--- src/rtl/sobel_kernel.sv ---
// Three-stage Sobel gradient-magnitude kernel fed one vertical pixel column per cycle.
// Define SOBEL_THRESHOLD_EN to turn the magnitude into a binary edge map against thr_i.
module sobel_kernel #(
  parameter int COLORDEPTH = 8,
  parameter int BUF_DEPTH  = 3
) (
  input  logic                                  clk,
  input  logic                                  rst,
  input  logic [BUF_DEPTH-1:0][COLORDEPTH-1:0]  col_i,
  input  logic                                  dv_i,
  input  logic                                  hs_i,
  input  logic                                  vs_i,
  input  logic [COLORDEPTH-1:0]                 thr_i,
  output logic [COLORDEPTH-1:0]                 data_o,
  output logic                                  dv_o,
  output logic                                  hs_o,
  output logic                                  vs_o
);

  localparam int GW = COLORDEPTH + 4;

  // Handshake: dv_i marks a valid column on the cycle it is high; there is no
  // ready, every column is accepted, and dv_o marks data_o valid 3 stages later.

  // r_win[row][col]: row 0 is the newest line, col 0 the newest column.
  logic [COLORDEPTH-1:0]   r_win [3][3];
  logic [1:0]              r_colcnt;
  logic                    r_brd1, r_dv1, r_hs1, r_vs1;
  logic signed [GW-1:0]    r_gx, r_gy;
  logic                    r_brd2, r_dv2, r_hs2, r_vs2;

  logic                    w_clr;
  logic                    w_brd;
  logic signed [GW-1:0]    w_gx, w_gy;
  logic [GW-1:0]           w_ax, w_ay, w_mag;
  logic [COLORDEPTH-1:0]   w_pix;

  function automatic logic signed [GW-1:0] ext(input logic [COLORDEPTH-1:0] p);
    return $signed({{(GW-COLORDEPTH){1'b0}}, p});
  endfunction

  // A pixel needs three columns of its own line; a sync pulse restarts the count.
  assign w_clr = hs_i | vs_i;
  assign w_brd = w_clr | (r_colcnt != 2'd2);

  // Stage 1: window shift, column counter, border flag.
  always_ff @(posedge clk) begin
    if (rst) begin
      for (int r = 0; r < 3; r++) begin
        for (int c = 0; c < 3; c++) begin
          r_win[r][c] <= '0;
        end
      end
      r_colcnt <= 2'd0;
      r_brd1   <= 1'b0;
      r_dv1    <= 1'b0;
      r_hs1    <= 1'b0;
      r_vs1    <= 1'b0;
    end else begin
      if (dv_i) begin
        for (int r = 0; r < 3; r++) begin
          r_win[r][2] <= r_win[r][1];
          r_win[r][1] <= r_win[r][0];
          r_win[r][0] <= col_i[r];
        end
      end
      if (w_clr) begin
        r_colcnt <= 2'd0;
      end else if (dv_i && (r_colcnt != 2'd2)) begin
        r_colcnt <= r_colcnt + 2'd1;
      end
      r_brd1 <= w_brd;
      r_dv1  <= dv_i;
      r_hs1  <= hs_i;
      r_vs1  <= vs_i;
    end
  end

  assign w_gx = (ext(r_win[0][0]) + (ext(r_win[1][0]) <<< 1) + ext(r_win[2][0]))
              - (ext(r_win[0][2]) + (ext(r_win[1][2]) <<< 1) + ext(r_win[2][2]));
  assign w_gy = (ext(r_win[0][2]) + (ext(r_win[0][1]) <<< 1) + ext(r_win[0][0]))
              - (ext(r_win[2][2]) + (ext(r_win[2][1]) <<< 1) + ext(r_win[2][0]));

  // Stage 2: signed gradients.
  always_ff @(posedge clk) begin
    if (rst) begin
      r_gx   <= '0;
      r_gy   <= '0;
      r_brd2 <= 1'b0;
      r_dv2  <= 1'b0;
      r_hs2  <= 1'b0;
      r_vs2  <= 1'b0;
    end else begin
      r_gx   <= w_gx;
      r_gy   <= w_gy;
      r_brd2 <= r_brd1;
      r_dv2  <= r_dv1;
      r_hs2  <= r_hs1;
      r_vs2  <= r_vs1;
    end
  end

  // |G| never exceeds 4*(2^COLORDEPTH-1) per axis, so the sum fits GW bits unsigned.
  assign w_ax  = r_gx[GW-1] ? $unsigned(-r_gx) : $unsigned(r_gx);
  assign w_ay  = r_gy[GW-1] ? $unsigned(-r_gy) : $unsigned(r_gy);
  assign w_mag = w_ax + w_ay;

`ifdef SOBEL_THRESHOLD_EN
  assign w_pix = (w_mag >= {{(GW-COLORDEPTH){1'b0}}, thr_i}) ? '1 : '0;
`else
  logic w_unused_thr;
  assign w_unused_thr = ^thr_i;
  assign w_pix = (|w_mag[GW-1:COLORDEPTH]) ? '1 : w_mag[COLORDEPTH-1:0];
`endif

  // Stage 3: output register holds between valid pixels.
  always_ff @(posedge clk) begin
    if (rst) begin
      data_o <= '0;
      dv_o   <= 1'b0;
      hs_o   <= 1'b0;
      vs_o   <= 1'b0;
    end else begin
      if (r_dv2) begin
        data_o <= r_brd2 ? '0 : w_pix;
      end
      dv_o <= r_dv2;
      hs_o <= r_hs2;
      vs_o <= r_vs2;
    end
  end

endmodule
--- config.mk ---
export PLATFORM = ihp-sg13g2
export DESIGN_NAME = sobel_kernel
export DESIGN_NICKNAME = d
export VERILOG_FILES = /design/src/rtl/sobel_kernel.sv
export SDC_FILE = /design/constraint.sdc
export NUM_CORES = 1
export LEC_CHECK = 0
export BUFFER_PORTS_ARGS = -buffer_cell sg13g2_buf_2
export CAP_MARGIN = 20
export CORE_AREA = 20 20 221 164
export CTS_CLUSTER_DIAMETER = 30
export CTS_CLUSTER_SIZE = 6
export DETAILED_ROUTE_END_ITERATION = 10
export DIE_AREA = 0 0 241 184
export GPL_ROUTABILITY_DRIVEN = 0
export PLACE_DENSITY_LB_ADDON = 0.08
export REMOVE_ABC_BUFFERS = 1
export SYNTH_ARGS = -nofsm -noshare
export SYNTH_HDL_FRONTEND = slang
export SYNTH_SLANG_ARGS = --single-unit
--- constraint.sdc ---
create_clock -name clk -period 4.2 [get_ports clk]
set_clock_uncertainty 0.2 [all_clocks]
set_input_delay 0.21 -clock clk [delete_from_list [all_inputs] [get_ports clk]]
set_output_delay 0.21 -clock clk [all_outputs]
set_load 0.01 [all_outputs]
Word-level counts from Yosys, hierarchy flattened:

Memories as Yosys holds them, arrays and structs flattened.
Cells that the tools add are included.

* add/subtract/negate cells: 14
* eq/ne operators: 1
* muxes and demuxes: 18
* bitwise operators: 11
* reduce and logical (&&, ||, !) cells: 3

Operators by type and width (count)
* two-way mux 8 bit: 11
* adder 10 x 8 -> 11 bit: 4
* adder 8 x 9 -> 10 bit: 4
* two-way mux 12 bit: 2
* negator 12 bit: 2
* subtractor 11 x 11 -> 12 bit: 2
* adder 12 bit: 1
* OR 1 bit: 11
* two-way mux 1 bit: 5
* OR reduction 4 bit: 1
* adder 2 x 1 -> 2 bit, second input constant: 1
* != test 2 bit, second input constant: 1
* OR reduction 2 bit: 1
* logical AND 1 bit: 1

* register bits after elaboration: 45
* RAM bits: 72
* input bits: 37
* output and inout port bits: 11
* word-level logic and storage cells: 63
* memories kept: 1

Memory list
* r_win: words 3, bits a word 24, read ports 3, clocked after Yosys merged registers in 0, wr ports 3, line 26 `logic [COLORDEPTH-1:0] r_win [3][3];`

Longest topological paths before layout:

Gate-level depths: netlist of the first run.

* depth in word-level cells: 6
* depth in mapped cells: 15
* depth with buffers taken out: 11

Worst setup path before layout of the first run:

OpenSTA, ideal clock, no wires.

* kind: register to register
* from: mem r_win[0][50] (netlist name)
* to: reg r_gy[8]
* library setup time: 0.126 ns
* arrival time: 1.926 ns
* required time: 3.874 ns
* slack: 1.948 ns
* stages on the path, launching flop included: 14
* buffers on the path: 2
* period minus slack after synthesis: 2.252 ns
* cell sequence: dfrbpq_1 > buf_16 > xnor2_1 > xor2_1 > xnor2_1 > xor2_1 > xnor2_1 > a21oi_2 > or4_1 > and4_1 > buf_4 > a221oi_1 > or3_1 > a21oi_2

RTL lines
* start, declared: line 26
* end signal, assigned: line 95 `r_gy <= w_gy;`
* end, declared: line 29 `logic signed [GW-1:0] r_gx, r_gy;`

==> impl_metrics.tcl, run 1 <==
set metrics [dict create \
    status "finished, violations left" \
    failed_checks "max-fanout violations" \
    grt_pass1_vias 8659 \
    cts_sinks 114 \
    cts_resized 0 \
    synth.distinct_cells 33 \
    tightest_slew_ps 406.5 \
    whs_endpoint "r_win[0][38]" \
    place_ws_ps 1619 \
    drv_fanout 1 \
    leakagePower_nw 634.1 \
    worstSetupPathType "flip-flop to flip-flop" \
    placementRows 37 \
    worst-path-buf-inv 2 \
    viasPerCell 5.765 \
    crit_path_top_delay_cell "nor4_1" \
    r2r_slack_ps 1590 \
    path_max_fanout 8 \
    cts_tree "done" \
    cts-htree-levels 5 \
    area_growth_pct 18.07 \
    cts_buffers 49 \
    final_cell_mix "207 x nand2_1, 155 x a21oi_1, 129 x xnor2_1, 123 x nor2_1" \
    grt_max_degree 17 \
    core_area_sq_um 28060 \
    synth.avg_cell_area_sq_um 13.13 \
    netlist.area_leader.share 0.3347 \
    fin_crit_sh 0.6205 \
    fillCellCount 1399 \
    setup_tns_ps 0 \
    worst_hold_slack_ps 36.92 \
    synth_largest_area_cell "dfrbpq_1" \
    synthCells 1271 \
    min_period_ps 2606 \
    fin_nets 1515 \
    grt_usage 0.09058 \
    fmax_ghz 0.3837 \
    netlist_area_sq_um 16690 \
    taps 0 \
    clock_latency_ps 370 \
    ys_warn_count 2 \
    hold_path_class "input port to flip-flop" \
    wirelength_metal2_um 15450 \
    max_stage_delay_ps 230 \
    antenna_found_initial 0 \
    stdcell_count 1490 \
    die_height_um 184 \
    dieArea_sq_um 44340 \
    grt_pass1_wl_um 49900 \
    wl_per_cell_um 19.79 \
    worst_slack_ps 1594 \
    die_w_um 241 \
    ys_ff_latch 114 \
    drtAntennaViolNets 0 \
    initial_core_util 0.5947 \
    crit_required_ps 4250 \
    hpwlAfterDp_um 21670 \
    drc 0 \
    drt_iter0_drc 457 \
    reg2reg_to "r_gx[9]" \
    top_layer_used "Metal4" \
    routed_wl_um 29480 \
    power.density_nw_per_um2 211.0 \
    grt-ovfl-total 0 \
    hold_violations 0 \
    crit_path_end_kind "flip-flop" \
    dpl.cell_count 1389 \
    max_slew_margin 0.8379 \
    maxCapViolCount 0 \
    crit_family "simple AND/OR/NAND/NOR gates" \
    clock-root-buffer "buf_8" \
    clk_pin_slew_worst_paths_ps 20 \
    vdd_drop_max_mv 8.173 \
    rr_startpoint "r_win[0][64]" \
    post-cts-setup-buffer-count 0 \
    clockBufferDepth 3 \
    diodes 0 \
    path_cells "buf_1 -> buf_1 -> nand2_1 -> nor4_1 -> mux2_1 -> nor2_1 -> nor3_1 -> and3_1 -> nor4_1 -> a22oi_1 -> and4_1 -> o21ai_1 -> mux2_1" \
    drv_slew 0 \
    route.metal3.wl_um 13370 \
    wl_metal4_um 659 \
    ios 48 \
    arrival_ps 2660 \
    hp-start "rst" \
    cts-hold-fix-buffers 38 \
    first_pass_iters 5 \
    final_common_cell "nand2_1" \
    hold_depth 3 \
    r2r_cells 13 \
    startpoint_type "flip-flop" \
    setup_viol 0 \
    numPortBuffers 39 \
    yosysSeqAreaShare 0.3347 \
    rsz0062_at_grt "no" \
    vias 8590 \
    drive_gt1_frac 0.06107 \
    ys_top_cells_by_area "dfrbpq_1 33%, xnor2_1 11%, nand2_1 9.0%" \
]
[state kept, by name (all words and copies together) (netlist names), 2 cells and up]
register and cells:
r_gy 10, r_gx 11, data_o 8, r_win 72, r_colcnt 2
[routing by layer]
metal | up-vias | GRT usage
Metal3 | 138 | 0.1495
Metal2 | 3810 | 0.2207
Metal5 | - | 0
Metal4 | 0 | 0
Metal1 | 4642 | -
[where the power goes]
| group | internal [mW] | switching, mW | total [mW] |
|---|---|---|---|
| sequential | 1.61 | 0.0587 | 1.67 |
| combinational | 0.404 | 0.485 | 0.889 |
| clock | 1.14 | 0.458 | 1.60 |
[worst max path at each step]
stage                       from      end  slack (ps)  cells after the start
detailed placement  r_win[0][50]  r_gx[9]        1620                     11
global placement    r_win[0][18]  r_gx[9]        1640                     12
global route        r_win[0][67]  r_gx[9]        1320                     12
floorplan           r_win[0][65]  r_gx[9]        1840                     11
CTS                 r_win[0][67]  r_gx[9]        1620                     12
finish              r_win[0][64]  r_gx[9]        1590                     13
[final cells by class]
cell class | count | area (sq um) | share of cell area
Clock buffer | 49 | 1504 | 0.07634
Clock inverter | 14 | 76.20 | 0.003867
Inverter | 30 | 163.3 | 0.008287
Multi-Input combinational cell | 1013 | 10000 | 0.5075
Sequential cell | 114 | 5585 | 0.2834
Tie cell | 114 | 827.4 | 0.04199
Timing Repair Buffer | 156 | 1548 | 0.07854
[cells by family (layout without fill, tap and decap cells)]
family          Yosys count  in the layout  synth area share
simple gates            541            541            0.2693
compound gates          307            307            0.1840
xor+xnor                154            154            0.1339
buf+inv                 143            249           0.06567
flops                   114            114            0.3347
mux                      11             11           0.01196
other cells               1            114         0.0004349
[metrics by stage]
| stage | area (sq um) | utilization | power, mW |
|---|---|---|---|
| finish | 19700 | 0.7022 | 4.157 |
| global route | 19700 | 0.7022 | 4.354 |
| CTS | 19700 | 0.7022 | 4.173 |
| detailed placement | 17500 | 0.6238 | 2.538 |
| global placement | 17500 | 0.6238 | 2.511 |
| floorplan | 16580 | - | 2.338 |
[worst reg2reg max path: stages, from the launching register on]
cell	delay, ps
dfrbpq_1	220
buf_1	180
buf_1	180
nand2_1	200
nor4_1	230
mux2_1	200
nor2_1	70
nor3_1	150
and3_1	150
nor4_1	50
a22oi_1	160
and4_1	230
o21ai_1	120
mux2_1	160
[cells in the mapped netlist]
master / number
xnor2_1: 129
nand3_1: 31
a21o_1: 26
buf_8: 1
and4_1: 6
inv_1: 30
nor2b_1: 27
or4_1: 5
buf_4: 4
nand3b_1: 6
a21oi_1: 155
and2_1: 27
tiehi: 1
xor2_1: 25
nand2b_1: 22
buf_1: 91
buf_16: 1
or2_1: 33
a221oi_1: 26
o21ai_1: 76
nor3_1: 21
or3_1: 14
nand4_1: 5
nor3_2: 1
nand2_1: 207
buf_2: 16
dfrbpq_1: 114
and3_1: 7
a22oi_1: 22
a21oi_2: 2
nor4_1: 6
mux2_1: 11
nor2_1: 123
Power figures use the tool's default switching activity.
==> inputs of run 2 (changes only) <==
==> constraint.sdc (replaced) <==
create_clock -name clk -period 2.72 [get_ports clk]
set_clock_uncertainty 0.2 [all_clocks]
set_input_delay 0.136 -clock clk [delete_from_list [all_inputs] [get_ports clk]]
set_output_delay 0.136 -clock clk [all_outputs]
set_load 0.01 [all_outputs]
==> run 2 against run 1 <==
Effect of this change: the flow still finishes with violations (max-fanout violations); utilization rose by 0.36 points; sequential power rose by 54%; setup slack got worse by 1400 ps; design area rose by 0.51%; via count fell by 1.5%; worst hold slack improved by 19 ps; critical path depth fell by 1; die area did not move; count of clock-buffer cells in the layout did not move; maximum frequency rose by 3.2%; largest cell class unchanged.
==> impl_metrics.tcl, run 2 (synthesized netlist as in run 1, its figures left out) <==
set metrics [dict create \
    fin_crit_sh 0.9284 \
    drive_gt1_frac 0.06333 \
    max_slew_margin 0.8608 \
    numPortBuffers 39 \
    route.metal3.wl_um 13310 \
    clk_pin_slew_worst_paths_ps 20 \
    hpwlAfterDp_um 21370 \
    worstSetupPathType "flip-flop to flip-flop" \
    ios 48 \
    rsz0062_at_grt "yes" \
    crit_path_top_delay_cell "dfrbpq_1" \
    status "finished, violations left" \
    tightest_slew_ps 349.0 \
    wl_metal4_um 567 \
    hold_path_class "flip-flop to flip-flop" \
    core_area_sq_um 28060 \
    placementRows 37 \
    cts-htree-levels 5 \
    cts_tree "done" \
    grt_usage 0.08779 \
    fillCellCount 1410 \
    vias 8464 \
    antenna_found_initial 0 \
    cts_buffers 49 \
    path_cells "xnor2_1 -> xnor2_1 -> buf_1 -> a21oi_1 -> a21o_1 -> a21oi_1 -> xor2_1 -> or4_1 -> nand4_1 -> a221oi_1 -> a221oi_1 -> or3_1" \
    arrival_ps 2570 \
    largest_reg_flops 72 \
    r2r_slack_ps 190 \
    grt_pass1_wl_um 48380 \
    clock-root-buffer "buf_8" \
    worst-path-buf-inv 1 \
    grt_pass1_vias 8525 \
    diodes 0 \
    wirelength_metal2_um 15090 \
    drtAntennaViolNets 0 \
    area_growth_pct 18.67 \
    hold_violations 0 \
    vdd_drop_max_mv 5.478 \
    wl_per_cell_um 19.35 \
    die_w_um 241 \
    die_height_um 184 \
    drt_iter0_drc 479 \
    cts_sinks 114 \
    drv_slew 0 \
    total_power_mw 6.406 \
    clockBufferDepth 3 \
    crit_path_end_kind "flip-flop" \
    drc 0 \
    fmax_ghz 0.3960 \
    setup_viol 0 \
    min_period_ps 2525 \
    routed_wl_um 29020 \
    viasPerCell 5.643 \
    first_pass_iters 4 \
    dieArea_sq_um 44340 \
    top_regs "r_win x72, r_gx x11, r_gy x10" \
    fin_nets 1525 \
    grt-ovfl-total 0 \
    grt_max_degree 17 \
    taps 0 \
    initial_core_util 0.5947 \
    regMostFlops "r_win" \
    max_stage_delay_ps 270 \
    power.density_nw_per_um2 323.5 \
    maxCapViolCount 0 \
    crit_required_ps 2760 \
    drv_fanout 1 \
    final_cell_mix "206 x nand2_1, 155 x a21oi_1, 129 x xnor2_1, 123 x nor2_1" \
    clock_latency_ps 370 \
    fin_util 0.7057 \
    crit_family "compound AO/OA/AOI/OAI gates" \
    path_max_fanout 8 \
    final_common_cell "nand2_1" \
    leakagePower_nw 624.2 \
    startpoint_type "flip-flop" \
    failed_checks "max-fanout violations" \
]
-- run 2: path summary, 6_finish.rpt --
kind	start	end	cells after the start
worst max-delay path	r_win[0][67]	r_gy[9]	12
worst min-delay path	r_vs2	vs_o	1
worst max register to register	r_win[0][67]	r_gy[9]	12
worst min register to register	r_vs2	vs_o	1
-- run 2: where the power goes --
| group | switching (mW) | total, mW | internal [mW] |
|---|---|---|---|
| Sequential | 0.0893 | 2.58 | 2.49 |
| Clock | 0.711 | 2.47 | 1.76 |
| Combinational | 0.730 | 1.36 | 0.628 |
| Total | 1.53 | 6.41 | 4.88 |
-- run 2: layout make-up --
class | instances | area (sq um) | area share
tie | 114 | 827.4 | 0.04178
clock inverter | 14 | 76.20 | 0.003848
timing repair buffer | 166 | 1644 | 0.08301
clock buffer | 49 | 1504 | 0.07595
sequential | 114 | 5585 | 0.2820
inverter | 30 | 163.3 | 0.008246
multi-input combinational | 1013 | 10000 | 0.5052
-- run 2: layer usage --
| metal | vias up | track usage | share of wire |
|---|---|---|---|
| Metal1 | 4664 | - | - |
| Metal2 | 3677 | 0.2095 | 0.52 |
| Metal3 | 118 | 0.1484 | 0.46 |
| Metal4 | 5 | 0 | 0.020 |
| Metal5 | - | 0 | 0.0018 |
-- run 2: metrics by stage --
step	std cells	setup TNS [ps]	worst slack [ps]	hold WS, ps	instance area (sq um)
5_1_grt	1500	-20.16	-20.16	51.99	19800
3_3_place_gp	1391	0	254.1	48.21	17520
6_report	1500	0	194.8	55.77	19800
4_1_cts	1494	0	147.4	54.13	19750
3_5_place_dp	1391	0	162.1	50.51	17520
2_1_floorplan	1271	0	360.0	-14.10	16580
-- run 2: repair_timing --
item / 4_1_cts / 5_1_grt
setup buffers: 0 / 6
hold buffers: 40 / 0
endpoints found under the setup margin: 0 / 5
gates resized for setup: 0 / 1
endpoints found under the hold margin: 45 / 0
==> inputs of run 3 (changes only) <==
--- a/config.mk
+++ b/config.mk
@@ -5,14 +5,16 @@
 export SDC_FILE = /design/constraint.sdc
 export NUM_CORES = 1
 export LEC_CHECK = 0
+export ABC_AREA = 1
 export BUFFER_PORTS_ARGS = -buffer_cell sg13g2_buf_2
 export CAP_MARGIN = 20
-export CORE_AREA = 20 20 221 164
+export CORE_AREA = 20 20 198 148
 export CTS_CLUSTER_DIAMETER = 30
 export CTS_CLUSTER_SIZE = 6
 export DETAILED_ROUTE_END_ITERATION = 10
-export DIE_AREA = 0 0 241 184
+export DIE_AREA = 0 0 218 168
 export GPL_ROUTABILITY_DRIVEN = 0
+export HOLD_SLACK_MARGIN = 0.05
 export PLACE_DENSITY_LB_ADDON = 0.08
 export REMOVE_ABC_BUFFERS = 1
 export SYNTH_ARGS = -nofsm -noshare
==> run 3 against run 2 <==
Effect of this change: the run still ends with max-fanout violations unresolved; combinational power shrank 4%; design area fell by 18%; clock power barely moved; utilization rose by 2.7 points; maximum frequency grew 6.4%; critical path depth grew 3; sequential cell count unchanged; total power fell by 0.95%; setup slack improved by 150 ps; worst hold slack lost 2.8 ps; largest power group unchanged; highest routed layer unchanged.
==> impl_metrics.tcl, run 3 <==
set metrics [dict create \
    status "finished, violations left" \
    failed_checks "max-fanout violations" \
    p_comb_frac 0.207 \
    wl_per_cell_um 17.44 \
    hpwlAfterDp_um 14990 \
    ys_ff_latch 114 \
    arrival_ps 2400 \
    initial_core_util 0.5884 \
    path_cells "inv_1 -> a21oi_1 -> a22oi_1 -> xor2_1 -> a21oi_1 -> o21ai_1 -> a21o_1 -> nand2_1 -> o21ai_1 -> nand2_1 -> o21ai_1 -> nand2_1 -> a21oi_1 -> o21ai_1 -> a21oi_1" \
    final_cell_mix "154 x nand2_1, 148 x inv_1, 117 x o21ai_1, 114 x dfrbpq_1, 114 x tiehi" \
    power.switching_mw 1.501 \
    internal_power_mw 4.844 \
    synth_comb_area_leader "simple AND/OR/NAND/NOR gates" \
    rr_startpoint "r_gx[10]" \
    core_area_sq_um 22150 \
    cts_sinks 114 \
    max_stage_delay_ps 230 \
    clkPwrFrac 0.385 \
    maxCapViolCount 0 \
    final_common_cell "nand2_1" \
    max_slew_margin 0.8551 \
    cts-htree-levels 5 \
    netlist_area_sq_um 13030 \
    drv_fanout 1 \
    cts-hold-fix-buffers 31 \
    rsz0062_at_grt "no" \
    worstSetupPathType "flip-flop to flip-flop" \
    register_area_sq_um 5585 \
    drt_iter0_drc 179 \
    worst-path-buf-inv 1 \
    startpoint_type "flip-flop" \
    hold_violations 0 \
    grt_pass1_vias 6038 \
    worst_slack_ps 346.8 \
    setup_tns_ps 0 \
    synthCells 932 \
    cts_tree "done" \
    power.density_nw_per_um2 391.1 \
    synth_largest_area_cell "dfrbpq_1" \
    cts_resized 0 \
    clock_latency_ps 360 \
    clk_pin_slew_worst_paths_ps 20 \
    viasPerCell 4.950 \
    vdd_drop_max_mv 6.577 \
    synthXorXnorAreaFrac 0.1559 \
    vias 5811 \
    setup_viol 0 \
    yosysMostFrequentCell "nand2_1" \
    top_regs "r_win x72, r_gx x11, r_gy x10" \
    clockBufferDepth 3 \
    swShare 0.2365 \
    taps 0 \
    die_w_um 218 \
    area_growth_pct 24.47 \
    ys_top_cells_by_area "dfrbpq_1 43%, xnor2_1 10%, nand2_1 8.6%" \
    crit_family "compound AO/OA/AOI/OAI gates" \
    drtAntennaViolNets 0 \
    crit_path_end_kind "flip-flop" \
    first_pass_iters 4 \
    fin_nets 1199 \
    antenna_found_initial 0 \
    grt_max_degree 17 \
    hold_path_class "flip-flop to flip-flop" \
    fin_util 0.7324 \
    clock-root-buffer "buf_8" \
    largest_reg_flops 72 \
    synthMuxAreaShare 0 \
    die_height_um 168 \
    crit_required_ps 2750 \
    placementRows 33 \
    min_period_ps 2373 \
    fillCellCount 1027 \
    numPortBuffers 39 \
    diodes 0 \
    grt-ovfl-total 0 \
    tightest_slew_ps 363.4 \
    place_ws_ps 400.7 \
    netlist.area_leader.share 0.4285 \
    grt_usage 0.07748 \
    cts_buffers 49 \
    yosysSeqAreaShare 0.4285 \
    synth-simple-area-share 0.2046 \
    crit_path_top_delay_cell "dfrbpq_1" \
    path_max_fanout 7 \
    drv_slew 0 \
    routed_wl_um 20480 \
    synth_commonest_cells "154 x nand2_1, 134 x inv_1, 117 x o21ai_1" \
    ios 48 \
    synth.avg_cell_area_sq_um 13.99 \
    drc 0 \
    regMostFlops "r_win" \
    multi_input_area_sq_um 6423 \
    hp-start "r_vs1" \
    synth.distinct_cells 31 \
    post-cts-setup-buffer-count 0 \
    worst_hold_slack_ps 52.98 \
    fmax_ghz 0.4214 \
    synth_top_flop_cell "dfrbpq_1" \
    leakagePower_nw 481.0 \
    ys_warn_count 2 \
    drive_gt1_frac 0.1090 \
    grt_pass1_wl_um 34420 \
    crit_start "r_gx[10]" \
    synth_compound_area_frac 0.1322 \
    pwr-share-seq 0.408 \
    dieArea_sq_um 36620 \
    fin_crit_sh 0.8725 \
]
==> run 3: cell count changes after synthesis, sizes merged, moves of 25 or more <==
cell,change
inv,+106
or2,-29
buf,-81
o21ai,+41
a221oi,-25
xnor2,-38
a21oi,-100
nor2,-76
==> run 3: path summary, 6_finish.rpt <==
path | end | slack, ps | cells past startpoint
hold / removal | r_vs2 | 50 | 1
hold reg to reg | r_vs2 | 50 | 1
setup reg to reg | data_o[2] | 350 | 15
setup / recovery | data_o[2] | 350 | 15
==> run 3: logic make-up (layout without fill, tap and decap cells) <==
| group | count (synthesis) | in the layout |
|---|---|---|
| and+or+nand+nor | 323 | 323 |
| xor gates and xnor gates | 140 | 140 |
| other | 1 | 114 |
| buffers and inverters | 168 | 297 |
| AOI/OAI and AO/OA | 186 | 186 |
| DFF | 114 | 114 |
==> run 3: per-stage QoR <==
step                std cells  power, mW  instance area, sq um
finish                   1174      6.345                 16220
global route             1174      6.618                 16220
CTS                      1174      6.370                 16220
detailed placement       1080      3.878                 14140
global placement         1080      3.835                 14140
floorplan                1013      3.645                 13580
==> run 3: area by class of cell <==
cell class	count	share of cell area
inverter	136	0.04585
multi-input combinational	649	0.3959
clock buffer	49	0.09271
tie	114	0.05100
timing repair buffer	98	0.06564
sequential	114	0.3442
clock inverter	14	0.004697
==> run 3: power by group through the flow <==
stage	Sequential [mW]	Clock [mW]	Combinational, mW
6_report	2.59	2.44	1.31
5_1_grt	2.60	2.55	1.46
4_1_cts	2.59	2.47	1.31
3_5_place_dp	2.61	0	1.27
3_3_place_gp	2.60	0	1.23
2_1_floorplan	2.59	0	1.06
==> run 3: per-layer routing <==
metal / wire length, um / track usage
Metal2: 10630 / 0.1838
Metal3: 9351 / 0.1303
Metal4: 495 / 0.001939
Metal5: 2 / 0
==> run 3: worst register-to-register path: stages, from the launching register on <==
cell and delay, ps:
dfrbpq_1 230, inv_1 130, a21oi_1 150, a22oi_1 130, xor2_1 160, a21oi_1 130
o21ai_1 150, a21o_1 160, nand2_1 50, o21ai_1 70, nand2_1 80, o21ai_1 80
nand2_1 90, a21oi_1 100, o21ai_1 210, a21oi_1 120
